`config.mk`:
```
export PLATFORM = asap7
export DESIGN_NAME = ddr3_port_initiator
export DESIGN_NICKNAME = d
export VERILOG_FILES = /design/src/rtl/ddr3_port_initiator.sv
export SDC_FILE = /design/constraint.sdc
export NUM_CORES = 1
export LEC_CHECK = 0
export BUFFER_PORTS_ARGS = -buffer_cell BUFx3_ASAP7_75t_R
export CAP_MARGIN = 5
export CORE_MARGIN = 1
export CORE_UTILIZATION = 52
export CORNER = BC
export DETAILED_ROUTE_END_ITERATION = 8
export PLACE_DENSITY = 0.83
export SYNTH_ARGS = -nofsm -noshare
export SYNTH_HDL_FRONTEND = slang
export SYNTH_SLANG_ARGS = --single-unit
```
`constraint.sdc`:
```
# times in ps, capacitances in fF
create_clock -name clk -period 290 [get_ports clk]
set_clock_uncertainty 5 [all_clocks]
set_input_delay 14.5 -clock clk [delete_from_list [all_inputs] [get_ports clk]]
set_output_delay 14.5 -clock clk [all_outputs]
set_load 2 [all_outputs]
```
`src/rtl/ddr3_port_initiator.sv`:
```
// Single-request initiator for one MCB user port: write-FIFO fill, command push, read-FIFO drain.
// Optional feature macro: DDR3_INIT_WR_FLUSH_EN holds write completion until the write FIFO is empty.
module ddr3_port_initiator #(
    parameter int TIMEOUT = 4096
) (
    input  logic        clk,
    input  logic        rst,
    input  logic        calibration_done,
    input  logic        req_stb,
    input  logic        req_write,
    input  logic [29:0] req_addr,
    input  logic [6:0]  req_len,
    output logic        req_ack,
    output logic        busy,
    output logic        done,
    output logic [3:0]  status,
    input  logic        usr_wr_valid,
    output logic        usr_wr_ready,
    input  logic [31:0] usr_wr_data,
    output logic        usr_rd_valid,
    output logic [31:0] usr_rd_data,
    output logic        p_cmd_en,
    output logic [2:0]  p_cmd_instr,
    output logic [5:0]  p_cmd_bl,
    output logic [29:0] p_cmd_byte_addr,
    input  logic        p_cmd_full,
    input  logic        p_cmd_empty,
    output logic        p_wr_en,
    output logic [3:0]  p_wr_mask,
    output logic [31:0] p_wr_data,
    input  logic        p_wr_full,
    input  logic        p_wr_empty,
    input  logic        p_wr_underrun,
    input  logic        p_wr_error,
    output logic        p_rd_en,
    input  logic [31:0] p_rd_data,
    input  logic        p_rd_empty,
    input  logic        p_rd_overflow,
    input  logic        p_rd_error
);

    typedef enum logic [2:0] {
        IDLE, WR_FILL, WR_CMD, WR_FLUSH, RD_CMD, RD_DRAIN, DONE
    } state_t;

    localparam bit          WD_EN   = (TIMEOUT > 0);
    localparam logic [31:0] WD_LAST = (TIMEOUT > 0) ? 32'(TIMEOUT - 1) : 32'd0;

    state_t      state_reg;
    logic [29:0] addr_reg;
    logic [6:0]  len_reg;
    logic [6:0]  cnt_reg;
    logic [31:0] wd_reg;
    logic [3:0]  status_reg;
    logic        usr_rd_valid_reg;
    logic [31:0] usr_rd_data_reg;

    logic [6:0]  len_eff;
    logic        in_cmd;
    logic        wr_beat;
    logic        rd_pop;
    logic        cmd_push;
    logic        flush_exit;
    logic        last_word;
    logic        unused_ok;

    always_comb begin
        len_eff = req_len;
        if (req_len == 7'd0)
            len_eff = 7'd1;
        else if (req_len > 7'd64)
            len_eff = 7'd64;
    end

    // Port strobes are gated by rst so a reset cycle never moves data.
    assign in_cmd       = (state_reg == WR_CMD) || (state_reg == RD_CMD);
    assign req_ack      = !rst && (state_reg == IDLE) && req_stb && calibration_done;
    assign busy         = (state_reg != IDLE);
    assign done         = (state_reg == DONE);
    assign usr_wr_ready = (state_reg == WR_FILL) && !p_wr_full;
    assign wr_beat      = !rst && usr_wr_ready && usr_wr_valid;
    assign cmd_push     = !rst && in_cmd && !p_cmd_full;
    assign rd_pop       = !rst && (state_reg == RD_DRAIN) && !p_rd_empty;
    assign last_word    = (cnt_reg + 7'd1) == len_reg;

    assign p_wr_en         = wr_beat;
    assign p_wr_mask       = 4'b0000;
    assign p_wr_data       = (state_reg == WR_FILL) ? usr_wr_data : 32'd0;
    assign p_cmd_en        = cmd_push;
    assign p_cmd_instr     = (state_reg == RD_CMD) ? 3'b001 : 3'b000;
    assign p_cmd_bl        = in_cmd ? 6'(len_reg - 7'd1) : 6'd0;
    assign p_cmd_byte_addr = in_cmd ? addr_reg : 30'd0;
    assign p_rd_en         = rd_pop;

    assign status       = status_reg;
    assign usr_rd_valid = usr_rd_valid_reg;
    assign usr_rd_data  = usr_rd_data_reg;

`ifdef DDR3_INIT_WR_FLUSH_EN
    assign flush_exit = (state_reg == WR_FLUSH) && p_wr_empty;
`else
    assign flush_exit = 1'b0;
`endif

    assign unused_ok = ^{p_cmd_empty, p_wr_empty};

    always_ff @(posedge clk) begin
        if (rst) begin
            state_reg        <= IDLE;
            addr_reg         <= '0;
            len_reg          <= '0;
            cnt_reg          <= '0;
            wd_reg           <= '0;
            status_reg       <= '0;
            usr_rd_valid_reg <= 1'b0;
            usr_rd_data_reg  <= '0;
        end else begin
            usr_rd_valid_reg <= rd_pop;
            if (rd_pop)
                usr_rd_data_reg <= p_rd_data;
            if (busy)
                status_reg <= status_reg |
                              {1'b0, p_rd_error | p_rd_overflow, p_wr_error, p_wr_underrun};

            case (state_reg)
                IDLE: begin
                    if (req_ack) begin
                        addr_reg   <= {req_addr[29:2], 2'b00};
                        len_reg    <= len_eff;
                        cnt_reg    <= '0;
                        status_reg <= '0;
                        state_reg  <= req_write ? WR_FILL : RD_CMD;
                    end
                end
                WR_FILL: begin
                    if (wr_beat) begin
                        cnt_reg <= cnt_reg + 7'd1;
                        if (last_word)
                            state_reg <= WR_CMD;
                    end
                end
                WR_CMD: begin
                    if (cmd_push) begin
`ifdef DDR3_INIT_WR_FLUSH_EN
                        state_reg <= WR_FLUSH;
`else
                        state_reg <= DONE;
`endif
                    end
                end
`ifdef DDR3_INIT_WR_FLUSH_EN
                WR_FLUSH: begin
                    if (flush_exit)
                        state_reg <= DONE;
                end
`endif
                RD_CMD: begin
                    if (cmd_push) begin
                        cnt_reg   <= '0;
                        state_reg <= RD_DRAIN;
                    end
                end
                RD_DRAIN: begin
                    if (rd_pop) begin
                        cnt_reg <= cnt_reg + 7'd1;
                        if (last_word)
                            state_reg <= DONE;
                    end
                end
                DONE:    state_reg <= IDLE;
                default: state_reg <= IDLE;
            endcase

            // Watchdog restarts on any progress; expiry aborts without issuing a command.
            if ((state_reg == IDLE) || (state_reg == DONE) ||
                wr_beat || rd_pop || cmd_push || flush_exit) begin
                wd_reg <= '0;
            end else if (WD_EN && (wd_reg == WD_LAST)) begin
                wd_reg        <= '0;
                status_reg[3] <= 1'b1;
                state_reg     <= DONE;
            end else begin
                wd_reg <= wd_reg + 32'd1;
            end
        end
    end

endmodule

```
==> results list, run 1 <==
- Summing every instance area after synthesis gives 84.7 um2.
- The first global-routing pass estimated 3.80 mm of wire.
* Number of sinks on the clock net: 114
* Worst voltage drop across the vdd grid: 7.41 mV
* CTS H-Tree Depth: 4
* Total Routing Usage GR: 13.6%
- The largest single stage delay on the critical path is 56 ps.
* Time the final worst path needs with I/O delays and setup: 287 ps
- Ratio of total power to cell area: 14,800 nW/um2
* CTS tree: built
* Post-Place Setup Slack: 50.2 ps
- Leaving out fill and tap cells, the most frequent cell in the layout is BUFx2_ASAP7_75t_R.
* Grt total ovfl: 0
- Async set or reset register ratio after synthesis: 0%
- Max-slew headroom: 73.2%
- For this run, the number of Yosys warnings is 1.
- Gate family responsible for the most delay along the worst path: buffers and inverters
- Floorplan core area: 158 um2
* Clock Path Buffers: 2
* Clock-pin slew reported for the worst setup and hold paths after clock tree synthesis: 12 ps
* Global placer's final weighted congestion: 0.575
* # nets final: 1,257
- In this run the worst hold path is classified as in2reg.
* Max FO, Critical Path: 33
* Series of cell instances along the critical path: INVx2 -> OR4x1 -> OR2x2 -> INVx2 -> BUFx3 -> BUFx3
- Of the available clock period, the critical path in the final layout requires 98.8%.
* Total inserted antenna cells: 0
- After detailed routing, the number of vias per cell comes to 7.03.
* Routed vias: 8,760
- Relative area change from synthesis to final layout: 55.2%
- Highest-delay cell along the critical path: DFFHQNx1_ASAP7_75t_R
- The startpoint identified for the worst register-to-register timing path is state_reg[1]$_SDFF_PP0_.
* Worst skew pair latency: 62 ps
* Number of synthesized register bits: 114
- Fraction of final layout cells sized beyond drive strength 1: 60.1%
* First-pass iteration count of the detailed router: 4
* Sequential area share after synthesis: 39.2%
- For this block, the routed nets add up to 2.87 mm of wire.
- Num rows: 46
- Post-route cell area: 131 um2
- Tracing the worst setup path back leads to its startpoint at state_reg[1]$_SDFF_PP0_.
- Once detail routing completed, the nets flagged for antenna violations numbered 0.
- Root buffer cell: BUFx4_ASAP7_75t_R
- Setup slack closes at 3.36 ps.
- The startpoint identified for the worst hold timing path is p_rd_data[29].
- Path type of the worst setup path: reg2out
- Chip Height: 14.8 um
- In the final timing run, aggregate negative setup slack is 0 ps.
* Hold Violations, Final: 0
- In this run the count of I/O pins placed on the die edge is 235.
- Category of the worst setup path capture point: output port
* Setup repair after global routing missed its margin: false
- Most frequent cells in the layout: BUFx2_ASAP7_75t_R, BUFx3_ASAP7_75t_R, DFFHQNx1_ASAP7_75t_R, OA21x2_ASAP7_75t_R, INVx1_ASAP7_75t_R
- Across the run, the number of max-cap violations was 0.
- The number of clock buffers added by TritonCTS is 17.
- A synthesized cell averages 0.129 um2.
* Number of endpoints failing setup at the final stage: 0
- Gates resized during post-CTS repair numbered 0.
- Effective utilization at floorplan: 53.7%
- Synthesis produced a netlist whose cell count is 656.
- In this run the static leakage power is 91.5 nW.
- Worst-Margin Slew: 85.7 ps
- Die footprint: 218 um2
- Derived from the worst setup path, the maximum achievable clock frequency is 3490 MHz.
- Number of distinct library cell variants in the gate-level netlist after synthesis: 40
- Summed over all nets, the half-perimeter wirelength after detailed placement is 1.52 mm.
* Vias in the first global route: 7,799
- After the first detailed-routing iteration, the DRC count stood at 277.
* Kind of start point of the critical path: flop
- WL/cell: 2.30 um
* Number of filler instances in the final layout: 545
- Arrival time at the worst endpoint: 267 ps
* Maximum number of pins on one net before global-route repair: 45
- Total of buffers placed on input and output ports: 222
- For the worst setup path, the data required time is 271 ps.
- Outcome: complete, no violations
- The die is 14.8 um wide.
- DRC viols: 0
* Placed Instance Area: 104 um2
- The number of buffers and inverters on the critical path is 4.
* Max Transition Viols Final: 0
- In the synthesized netlist the dominant register cell turns out to be DFFHQNx1_ASAP7_75t_R.
-- worst paths after layout --
check	to	slack, ps	cells past startpoint
min reg2reg	wd_reg[31]$_SDFF_PP0_	44	2
min	usr_rd_data[29]$_SDFFE_PP0P_	2	5
max	p_rd_en	3	6
max reg2reg	len_reg[4]$_SDFFE_PP0P_	29	7
-- logic make-up (layout without fill, tap and decap cells) --
logic type,after synthesis,after routing,synth area share [%]
simple gates,211,211,23.4
compound gates,187,187,24.9
xor+xnor,19,19,3.60
flops,114,114,39.2
buf+inv,124,615,8.87
other cells,1,8,0.0516
-- final cells by class --
class	count	area, um2	area share, %
clock buffers	25	6.25	4.76
well taps	92	2.68	2.04
flip-flops and latches	114	33.2	25.3
repair buffers	520	41.5	31.6
multi-input cells	417	43.9	33.4
tie cells	8	0.350	0.266
inverters	63	2.80	2.13
clock inverters	7	0.744	0.566
-- power by group --
part / switching (mW) / total [mW] / internal (mW) / leakage [nW]
clock: 0.305 / 0.948 / 0.643 / 6.78
sequential: 0.0248 / 0.653 / 0.628 / 18.7
combinational: 0.143 / 0.343 / 0.200 / 66.0
total: 0.473 / 1.94 / 1.47 / 91.5
-- synth_stat cells (2+ instances only) --
library cell          instances  area (um2)
XNOR2x2_ASAP7_75t_R           9        1.44
AOI211x1_ASAP7_75t_R          3       0.525
OR5x1_ASAP7_75t_R             6       0.700
OA21x2_ASAP7_75t_R           73        7.45
BUFx3_ASAP7_75t_R             3       0.262
AND4x1_ASAP7_75t_R           27        2.76
OR2x2_ASAP7_75t_R            10       0.875
DFFHQNx1_ASAP7_75t_R        114        33.2
XOR2x2_ASAP7_75t_R           10        1.60
INVx1_ASAP7_75t_R            61        2.67
OR3x1_ASAP7_75t_R            22        1.92
AO32x1_ASAP7_75t_R            5       0.583
OA211x2_ASAP7_75t_R           3       0.350
NOR3x1_ASAP7_75t_R            3       0.481
AO21x1_ASAP7_75t_R           38        3.32
AND4x2_ASAP7_75t_R            4       0.467
AOI21x1_ASAP7_75t_R           9        1.05
BUFx6f_ASAP7_75t_R            2       0.292
BUFx4f_ASAP7_75t_R            2       0.233
AO31x2_ASAP7_75t_R            6        1.40
OR4x1_ASAP7_75t_R             9       0.919
OR2x4_ASAP7_75t_R             2       0.233
INVx2_ASAP7_75t_R             2       0.117
OR4x2_ASAP7_75t_R             2       0.233
OAI21x1_ASAP7_75t_R          42        4.90
AND5x1_ASAP7_75t_R            4       0.467
AND2x2_ASAP7_75t_R           13        1.14
NAND2x1_ASAP7_75t_R          18        1.57
BUFx2_ASAP7_75t_R            54        3.94
NOR2x1_ASAP7_75t_R           36        3.15
AND3x1_ASAP7_75t_R           53        4.64
OA31x2_ASAP7_75t_R            3       0.656
-- tightest hold or removal path, cell delays in order --
cell	delay [ps]
BUFx2_ASAP7_75t_R	12
BUFx3_ASAP7_75t_R	12
BUFx2_ASAP7_75t_R	13
OA21x2_ASAP7_75t_R	16
BUFx2_ASAP7_75t_R	12
-- stage by stage --
| step | power [mW] | instances | utilization, % | hold WS, ps |
|---|---|---|---|---|
| final | 1.94 | 1246 | 83.4 | 2.19 |
| after global routing | 1.97 | 1246 | 83.4 | 1.48 |
| after CTS | 1.89 | 1159 | 79.4 | -30.8 |
| after detailed placement | 0.915 | 932 | 65.9 | 25.8 |
| after global placement | 0.910 | 932 | 65.9 | 25.8 |
| after floorplan | 0.824 | 663 | - | 15.1 |
-- metal layers --
metal / GRT usage [%] / part of all wire [%] / wire (um)
M2: 26.4 / 29 / 833
M7: 0 / 0 / 0
M4: 5.59 / 13 / 360
M6: 0 / 0 / 0
M5: 3.71 / 4.9 / 140
M3: 30.1 / 53 / 1530
-- what timing repair did --
item	4_1_cts	5_1_grt
hold buffers	195	87
endpoints found under the setup margin	0	0
endpoints found under the hold margin	72	70
setup buffers	0	0
Note: power is estimated with default switching activity, not from simulation.
==> run 2: changes to the inputs <==
--- a/config.mk
+++ b/config.mk
@@ -12,6 +12,7 @@
 export CORNER = BC
 export DETAILED_ROUTE_END_ITERATION = 8
 export PLACE_DENSITY = 0.83
+export RECOVER_POWER = 25
 export SYNTH_ARGS = -nofsm -noshare
 export SYNTH_HDL_FRONTEND = slang
 export SYNTH_SLANG_ARGS = --single-unit
==> results list, run 2 (synthesis gave the netlist of run 1 again) <==
- Terminus of the critical flop-to-flop path: len_reg[4]$_SDFFE_PP0P_
* Setup repair after global routing missed its margin: false
- Routed vias: 8,740 (-0.23%)
* Path type of the worst setup path: reg2out
- CTS Buf Count: 17 (unchanged)
* Worst Setup Slack, final: 4.76 ps (+1.40 ps)
* # hold bufs at CTS: 195 (unchanged)
- Total of buffers placed on input and output ports: 222 (unchanged)
- The sequential cell fraction of total power came to 33.6% (about the same).
- Num ports: 235 (unchanged)
- The average detailed-routed wire length per instance was 2.30 um (-0.14%).
- Total Routing Usage GR: 13.6% (unchanged)
- The standard cell area after detailed placement was 104 um2 (unchanged).
- STA classifies the critical path endpoint as an output port.
- The total non-filler cell area in the finished layout was 131 um2 (-0.52%).
- The count of antenna-violating nets left after detailed routing is 0 (unchanged).
* Worst R2R Path Depth: 7 (unchanged)
- The H-tree depth reported by CTS is 4 (unchanged).
- Outcome: complete, no violations
- Die footprint: 218 um2 (unchanged)
- Max Transition Viols Final: 0 (unchanged)
- The detailed-placement wirelength estimate came to 1.52 mm (unchanged).
* # nets final: 1,257 (unchanged)
* Number of endpoints failing setup at the final stage: 0 (unchanged)
- CTS tree: built
- Clock-pin slew reported for the worst setup and hold paths after clock tree synthesis: 12 ps (about the same)
- The top cell types in the final layout, fill and taps aside, are BUFx2_ASAP7_75t_R, BUFx3_ASAP7_75t_R, DFFHQNx1_ASAP7_75t_R, OA21x2_ASAP7_75t_R, INVx1_ASAP7_75t_R.
- The detailed-router iteration count before antenna repair was 4 (unchanged).
- Critical Path RT: 271 ps (about the same)
* Detail-routed via count per cell: 7.01 (-0.23%)
- The cell leakage power came to 89.9 nW (-1.7%).
- The tree is rooted in a BUFx4_ASAP7_75t_R.
- The cell-internal power came to 1.47 mW (-0.16%).
* Max FO, Critical Path: 33 (unchanged)
- The total power density per cell area is 14,800 nW/um2 (+0.35%).
* Worst voltage drop across the vdd grid: 7.40 mV (-0.15%)
- The setup TNS was 0 ps (unchanged).
* R2r startpoint: state_reg[1]$_SDFF_PP0_
- Grt total ovfl: 0 (unchanged)
- Number of maximum-capacitance constraint violations: 0 (unchanged)
- The time the worst path needs with I/O delays and setup was 285 ps (-1.40 ps).
- The number of standard-cell rows in the floorplan is 46 (unchanged).
- The switching component of the power is 472 uW (-0.22%).
- The register-to-register path setup slack was 24 ps (-5 ps).
* Effective utilization at floorplan: 53.7% (unchanged)
* Vias in the first global route: 7,799 (unchanged)
* Fraction of final layout cells sized beyond drive strength 1: 60.1% (unchanged)
* Post-Place Setup Slack: 50.2 ps (unchanged)
- The TritonCTS sink count was 114 (unchanged).
- The maximum buffer depth of the clock tree is 2 (unchanged).
- DRC viols: 0 (unchanged)
- The final worst hold slack is 2.16 ps (-0.0330 ps).
- Leaving out fill and tap cells, the most frequent cell in the layout is BUFx2_ASAP7_75t_R.
* Post-CTS Setup Inserts: 0 (unchanged)
- The worst setup path is launched from a flop.
* Horizontal extent of the die: 14.8 um (unchanged)
- Wire length of the first global-routing pass: 3.80 mm (unchanged)
- In this run the worst setup path begins at state_reg[1]$_SDFF_PP0_.
- The actual slew at the worst max-slew pin was 96.0 ps (+10.3 ps).
- The clock latency of the later-clocked register in the worst-skew pair is 62 ps (about the same).
- Relative area change from synthesis to final layout: 54.4%
- The final critical-path share of the clock period came to 98.4% (-0.48 points).
* CTS-repair resized insts: 0 (unchanged)
- The clock network fraction of total power came to 48.8% (about the same).
- Maximum number of pins on one net before global-route repair: 45 (unchanged)
- The most critical setup path has its endpoint at p_rd_en.
- Maximum clock frequency: 3510 MHz (+0.49%)
- The total inserted antenna cells was 0 (unchanged).
- Wirelength, routed: 2.86 mm (-0.14%)
- The worst hold path belongs to the class in2reg.
- The endpoint arrival time on the critical path is 266 ps (about the same).
* Max-slew headroom: 70.0% (-3.2 points)
- Sw Share: 24.3% (about the same)
- The starting DRC count in detailed routing is 251 (-9.4%).
- The die boundary height came to 14.8 um (unchanged).
- Floorplan core area: 158 um2 (unchanged)
* Global placer's final weighted congestion: 0.575 (unchanged)
- The portion of total power attributed to combinational logic is 17.5% (-0.2 points).
- Hold Violations, Final: 0 (unchanged)
==> run 2: cell count changes in the layout (fill, tap and decap cells not counted) <==
cell	change
BUFx3_ASAP7_75t_R	-47
BUFx2_ASAP7_75t_R	+47
==> run 2: through the flow <==
step           power, mW  util, %  instances
6_report            1.94     83.0       1246
4_1_cts             1.89     79.4       1159
5_1_grt             1.97     83.0       1246
3_3_place_gp       0.910     65.9        932
2_1_floorplan      0.824        -        663
3_5_place_dp       0.915     65.9        932
==> run 2: critical path, cell delays in order, from the launching register on <==
cell                  delay [ps]
DFFHQNx1_ASAP7_75t_R          56
INVx2_ASAP7_75t_R             19
OR4x1_ASAP7_75t_R             32
OR2x2_ASAP7_75t_R             21
INVx2_ASAP7_75t_R             10
BUFx3_ASAP7_75t_R             35
BUFx3_ASAP7_75t_R             23
==> run 2: layout make-up <==
| cell class | instances | area (um2) |
|---|---|---|
| timing repair buffer | 520 | 40.8 |
| clock buffer | 25 | 6.25 |
| clock inverter | 7 | 0.744 |
| inverter | 63 | 2.80 |
| tap | 92 | 2.68 |
| tie | 8 | 0.350 |
| fill | 581 | 26.8 |
| sequential | 114 | 33.2 |
| multi-input combinational | 417 | 43.9 |
==> run 2: worst min-delay path by stage <==
stage | start | end | slack (ps) | cells after the start
6_report | p_rd_data[29] | usr_rd_data[29]$_SDFFE_PP0P_ | 2 | 5
5_1_grt | p_rd_data[29] | usr_rd_data[29]$_SDFFE_PP0P_ | 1 | 5
4_1_cts | rst | len_reg[6]$_SDFFE_PP0P_ | -31 | 2
3_5_place_dp | req_addr[26] | addr_reg[26]$_SDFFE_PP0P_ | 26 | 2
3_3_place_gp | req_addr[26] | addr_reg[26]$_SDFFE_PP0P_ | 26 | 2
2_1_floorplan | p_rd_data[0] | usr_rd_data[0]$_SDFFE_PP0P_ | 15 | 1
==> run 2: per-layer routing <==
layer,GRT usage (%),wire length (um),vias up
M7,0,0,-
M3,30.1,1530,828
M2,26.4,817,4522
M1,-,-,3230
M5,3.71,142,0
M4,5.59,369,160
M6,0,0,0
==> run 2: power by group through the flow <==
stage                     Clock, mW  Combinational, mW  Sequential (mW)
after CTS                     0.939              0.303            0.652
after floorplan                   0              0.161            0.663
final                         0.947              0.340            0.653
after global routing          0.965              0.350            0.654
after detailed placement          0              0.245            0.670
after global placement            0              0.241            0.669
==> run 3: changes to the inputs <==
--- a/config.mk
+++ b/config.mk
@@ -5,7 +5,7 @@
 export SDC_FILE = /design/constraint.sdc
 export NUM_CORES = 1
 export LEC_CHECK = 0
-export BUFFER_PORTS_ARGS = -buffer_cell BUFx3_ASAP7_75t_R
+export BUFFER_PORTS_ARGS = -buffer_cell BUFx4_ASAP7_75t_R
 export CAP_MARGIN = 5
 export CORE_MARGIN = 1
 export CORE_UTILIZATION = 52
@@ -13,6 +13,7 @@
 export DETAILED_ROUTE_END_ITERATION = 8
 export PLACE_DENSITY = 0.83
 export RECOVER_POWER = 25
+export REMOVE_ABC_BUFFERS = 1
 export SYNTH_ARGS = -nofsm -noshare
 export SYNTH_HDL_FRONTEND = slang
 export SYNTH_SLANG_ARGS = --single-unit
==> results list, run 3 (synthesis gave the netlist of run 1 again) <==
* Floorplan core area: 158 um2 (unchanged)
* Number of sinks on the clock net: 114 (unchanged)
- The setup TNS was 0 ps (unchanged).
- Hold WC Path Type: in2reg
- Worst R2R Setup Slack: 39 ps (+15 ps)
* Effective utilization at floorplan: 53.7% (unchanged)
- Wire length of the first global-routing pass: 3.76 mm (-1.1%)
- The maximum vdd drop came to 5.64 mV (-24%).
- Num rows: 46 (unchanged)
- The remaining routing DRC violations came to 0 (unchanged).
* Outcome: complete, no violations
- Category of the worst setup path capture point: output port
* Detail-routed via count per cell: 6.82 (-2.7%)
- Worst hold margin: 2.58 ps (+0.419 ps)
- The post-layout worst setup margin is 7.04 ps (+2.28 ps).
* Ratio of total power to cell area: 14,200 nW/um2 (-4.4%)
- The starting DRC count in detailed routing is 231 (-8.0%).
- Ratio of final minimum period to clock period: 97.6% (-0.78 points)
* Cells after DPL: 930 (-0.21%)
- The worst setup path is of the reg2out kind.
- The pre-CTS setup slack was 53.4 ps (+3.24 ps).
- The library cell used most frequently in the layout, excluding fill and tap cells, is BUFx4_ASAP7_75t_R.
* Wire length on M4: 372 um (+0.81%)
- The remaining max-slew budget at the tightest pin was 67.1% (-2.9 points).
- Arrival time at the worst endpoint: 263 ps (-2 ps)
- Leaving out fill and tap cells, the most frequent cells in the layout are BUFx4_ASAP7_75t_R, BUFx2_ASAP7_75t_R, DFFHQNx1_ASAP7_75t_R, OA21x2_ASAP7_75t_R, INVx1_ASAP7_75t_R.
- Fraction of final layout cells sized beyond drive strength 1: 57.8% (-2.4 points)
* Worst skew pair latency: 64 ps (about the same)
* Post-DP HPWL: 1.51 mm (-1.0%)
- The cell sitting at the root of the clock tree is a BUFx4_ASAP7_75t_R.
- Wire length on M3: 1.24 mm (-19%)
- Final core utilization: 82.0% (-0.99 points)
* First-pass iteration count of the detailed router: 3 (-1)
- CTS Buf Count: 17 (unchanged)
* Time the final worst path needs with I/O delays and setup: 283 ps (-2.28 ps)
- Maximum number of pins on one net before global-route repair: 36 (-20%)
- Max Transition Viols Final: 0 (unchanged)
* Num ports: 235 (unchanged)
- Setup repair after global routing left no endpoint under its margin.
* Routed vias: 8,046 (-7.9%)
- Number of endpoints failing setup at the final stage: 0 (unchanged)
- The total grt overflow is 0 (unchanged).
* Max FO, Critical Path: 24 (-27%)
* Length of routed wiring on M2: 775 um (-5.1%)
- The number of buffers added on ports is 222 (unchanged).
- The hold violation total from the final report came to 0 (unchanged).
- # nets final: 1,190 (-5.3%)
- The worst setup path is launched from a flop.
* Wirelength, routed: 2.49 mm (-13%)
* Number of maximum-capacitance constraint violations: 0 (unchanged)
- The maximum buffer depth of the clock tree is 2 (unchanged).
* Horizontal extent of the die: 14.8 um (unchanged)
- Relative area change from synthesis to final layout: 52.6%
* Global placer's final weighted congestion: 0.597 (+3.8%)
- TritonCTS built the clock tree.
* Number of standard cells in the final layout excluding fillers: 1,179 (-5.4%)
* CTS H-Tree Depth: 4 (unchanged)
* Vias in the first global route: 7,498 (-3.9%)
* Worst-Margin Slew: 105 ps (+9.43 ps)
- Die footprint: 218 um2 (unchanged)
- Total inserted antenna cells: 0 (unchanged)
- The highest attainable clock frequency came to 3530 MHz (+0.80%).
- The die boundary height was 14.8 um (unchanged).
* Static leakage power: 89.0 nW (-0.92%)
- The count of antenna-violating nets left after detailed routing is 0 (unchanged).
- The overall global routing resource usage was 13.5% (-0.15 points).
- Critical Path RT: 271 ps (about the same)
- Clock-pin slew reported for the worst setup and hold paths after clock tree synthesis: 12 ps (about the same)
- WL/cell: 2.11 um (-8.1%)
[run 3: final cells by class]
cell class | instances | area (um2)
Clock buffer | 23 | 5.38
Multi-Input combinational cell | 417 | 43.9
Tap cell | 92 | 2.68
Inverter | 63 | 2.78
Timing Repair Buffer | 453 | 39.7
Tie cell | 8 | 0.350
Sequential cell | 114 | 33.3
Fill cell | 579 | 28.4
Clock inverter | 9 | 1.11
[run 3: stage by stage]
step                      instance area (um2)  power [mW]
after floorplan                          80.3       0.818
after global placement                    107       0.921
after detailed placement                  107       0.926
after CTS                                 128        1.82
after global routing                      129        1.87
final                                     129        1.83
[run 3: report_power, final]
group	switching, mW	internal (mW)	total (mW)
combinational	0.131	0.196	0.327
clock	0.299	0.555	0.855
sequential	0.0236	0.629	0.652
[run 3: metal layers]
layer / GRT usage, % / vias up / share of wire, %
M7: 0 / - / 0
M6: 0 / 0 / 0
M5: 3.69 / 0 / 4.2
M4: 5.50 / 114 / 15
M3: 28.8 / 666 / 50
M2: 27.2 / 4170 / 31
M1: - / 3096 / -
[run 3: final timing paths]
check / start / to / cells after the start
worst max-delay path: state_reg[1]$_SDFF_PP0_ / p_rd_en / 6
worst min-delay path: req_addr[26] / addr_reg[26]$_SDFFE_PP0P_ / 5
worst max register to register: state_reg[2]$_SDFF_PP0_ / addr_reg[5]$_SDFFE_PP0P_ / 7
worst min register to register: status[3]$_SDFF_PP0_ / status[3]$_SDFF_PP0_ / 2
[run 3: critical path: stages (launching register included)]
cell and delay (ps):
DFFHQNx2_ASAP7_75t_R 52, INVx2_ASAP7_75t_R 16, OR4x1_ASAP7_75t_R 31, OR2x2_ASAP7_75t_R 20
INVx2_ASAP7_75t_R 19, BUFx4f_ASAP7_75t_R 30, BUFx4_ASAP7_75t_R 26
[run 3: what timing repair did]
action | CTS | global route
hold buffers | 195 | 22
gates resized for setup | 0 | 3
endpoints found under the hold margin | 78 | 25
setup endpoints to repair | 0 | 3
setup buffers | 0 | 0
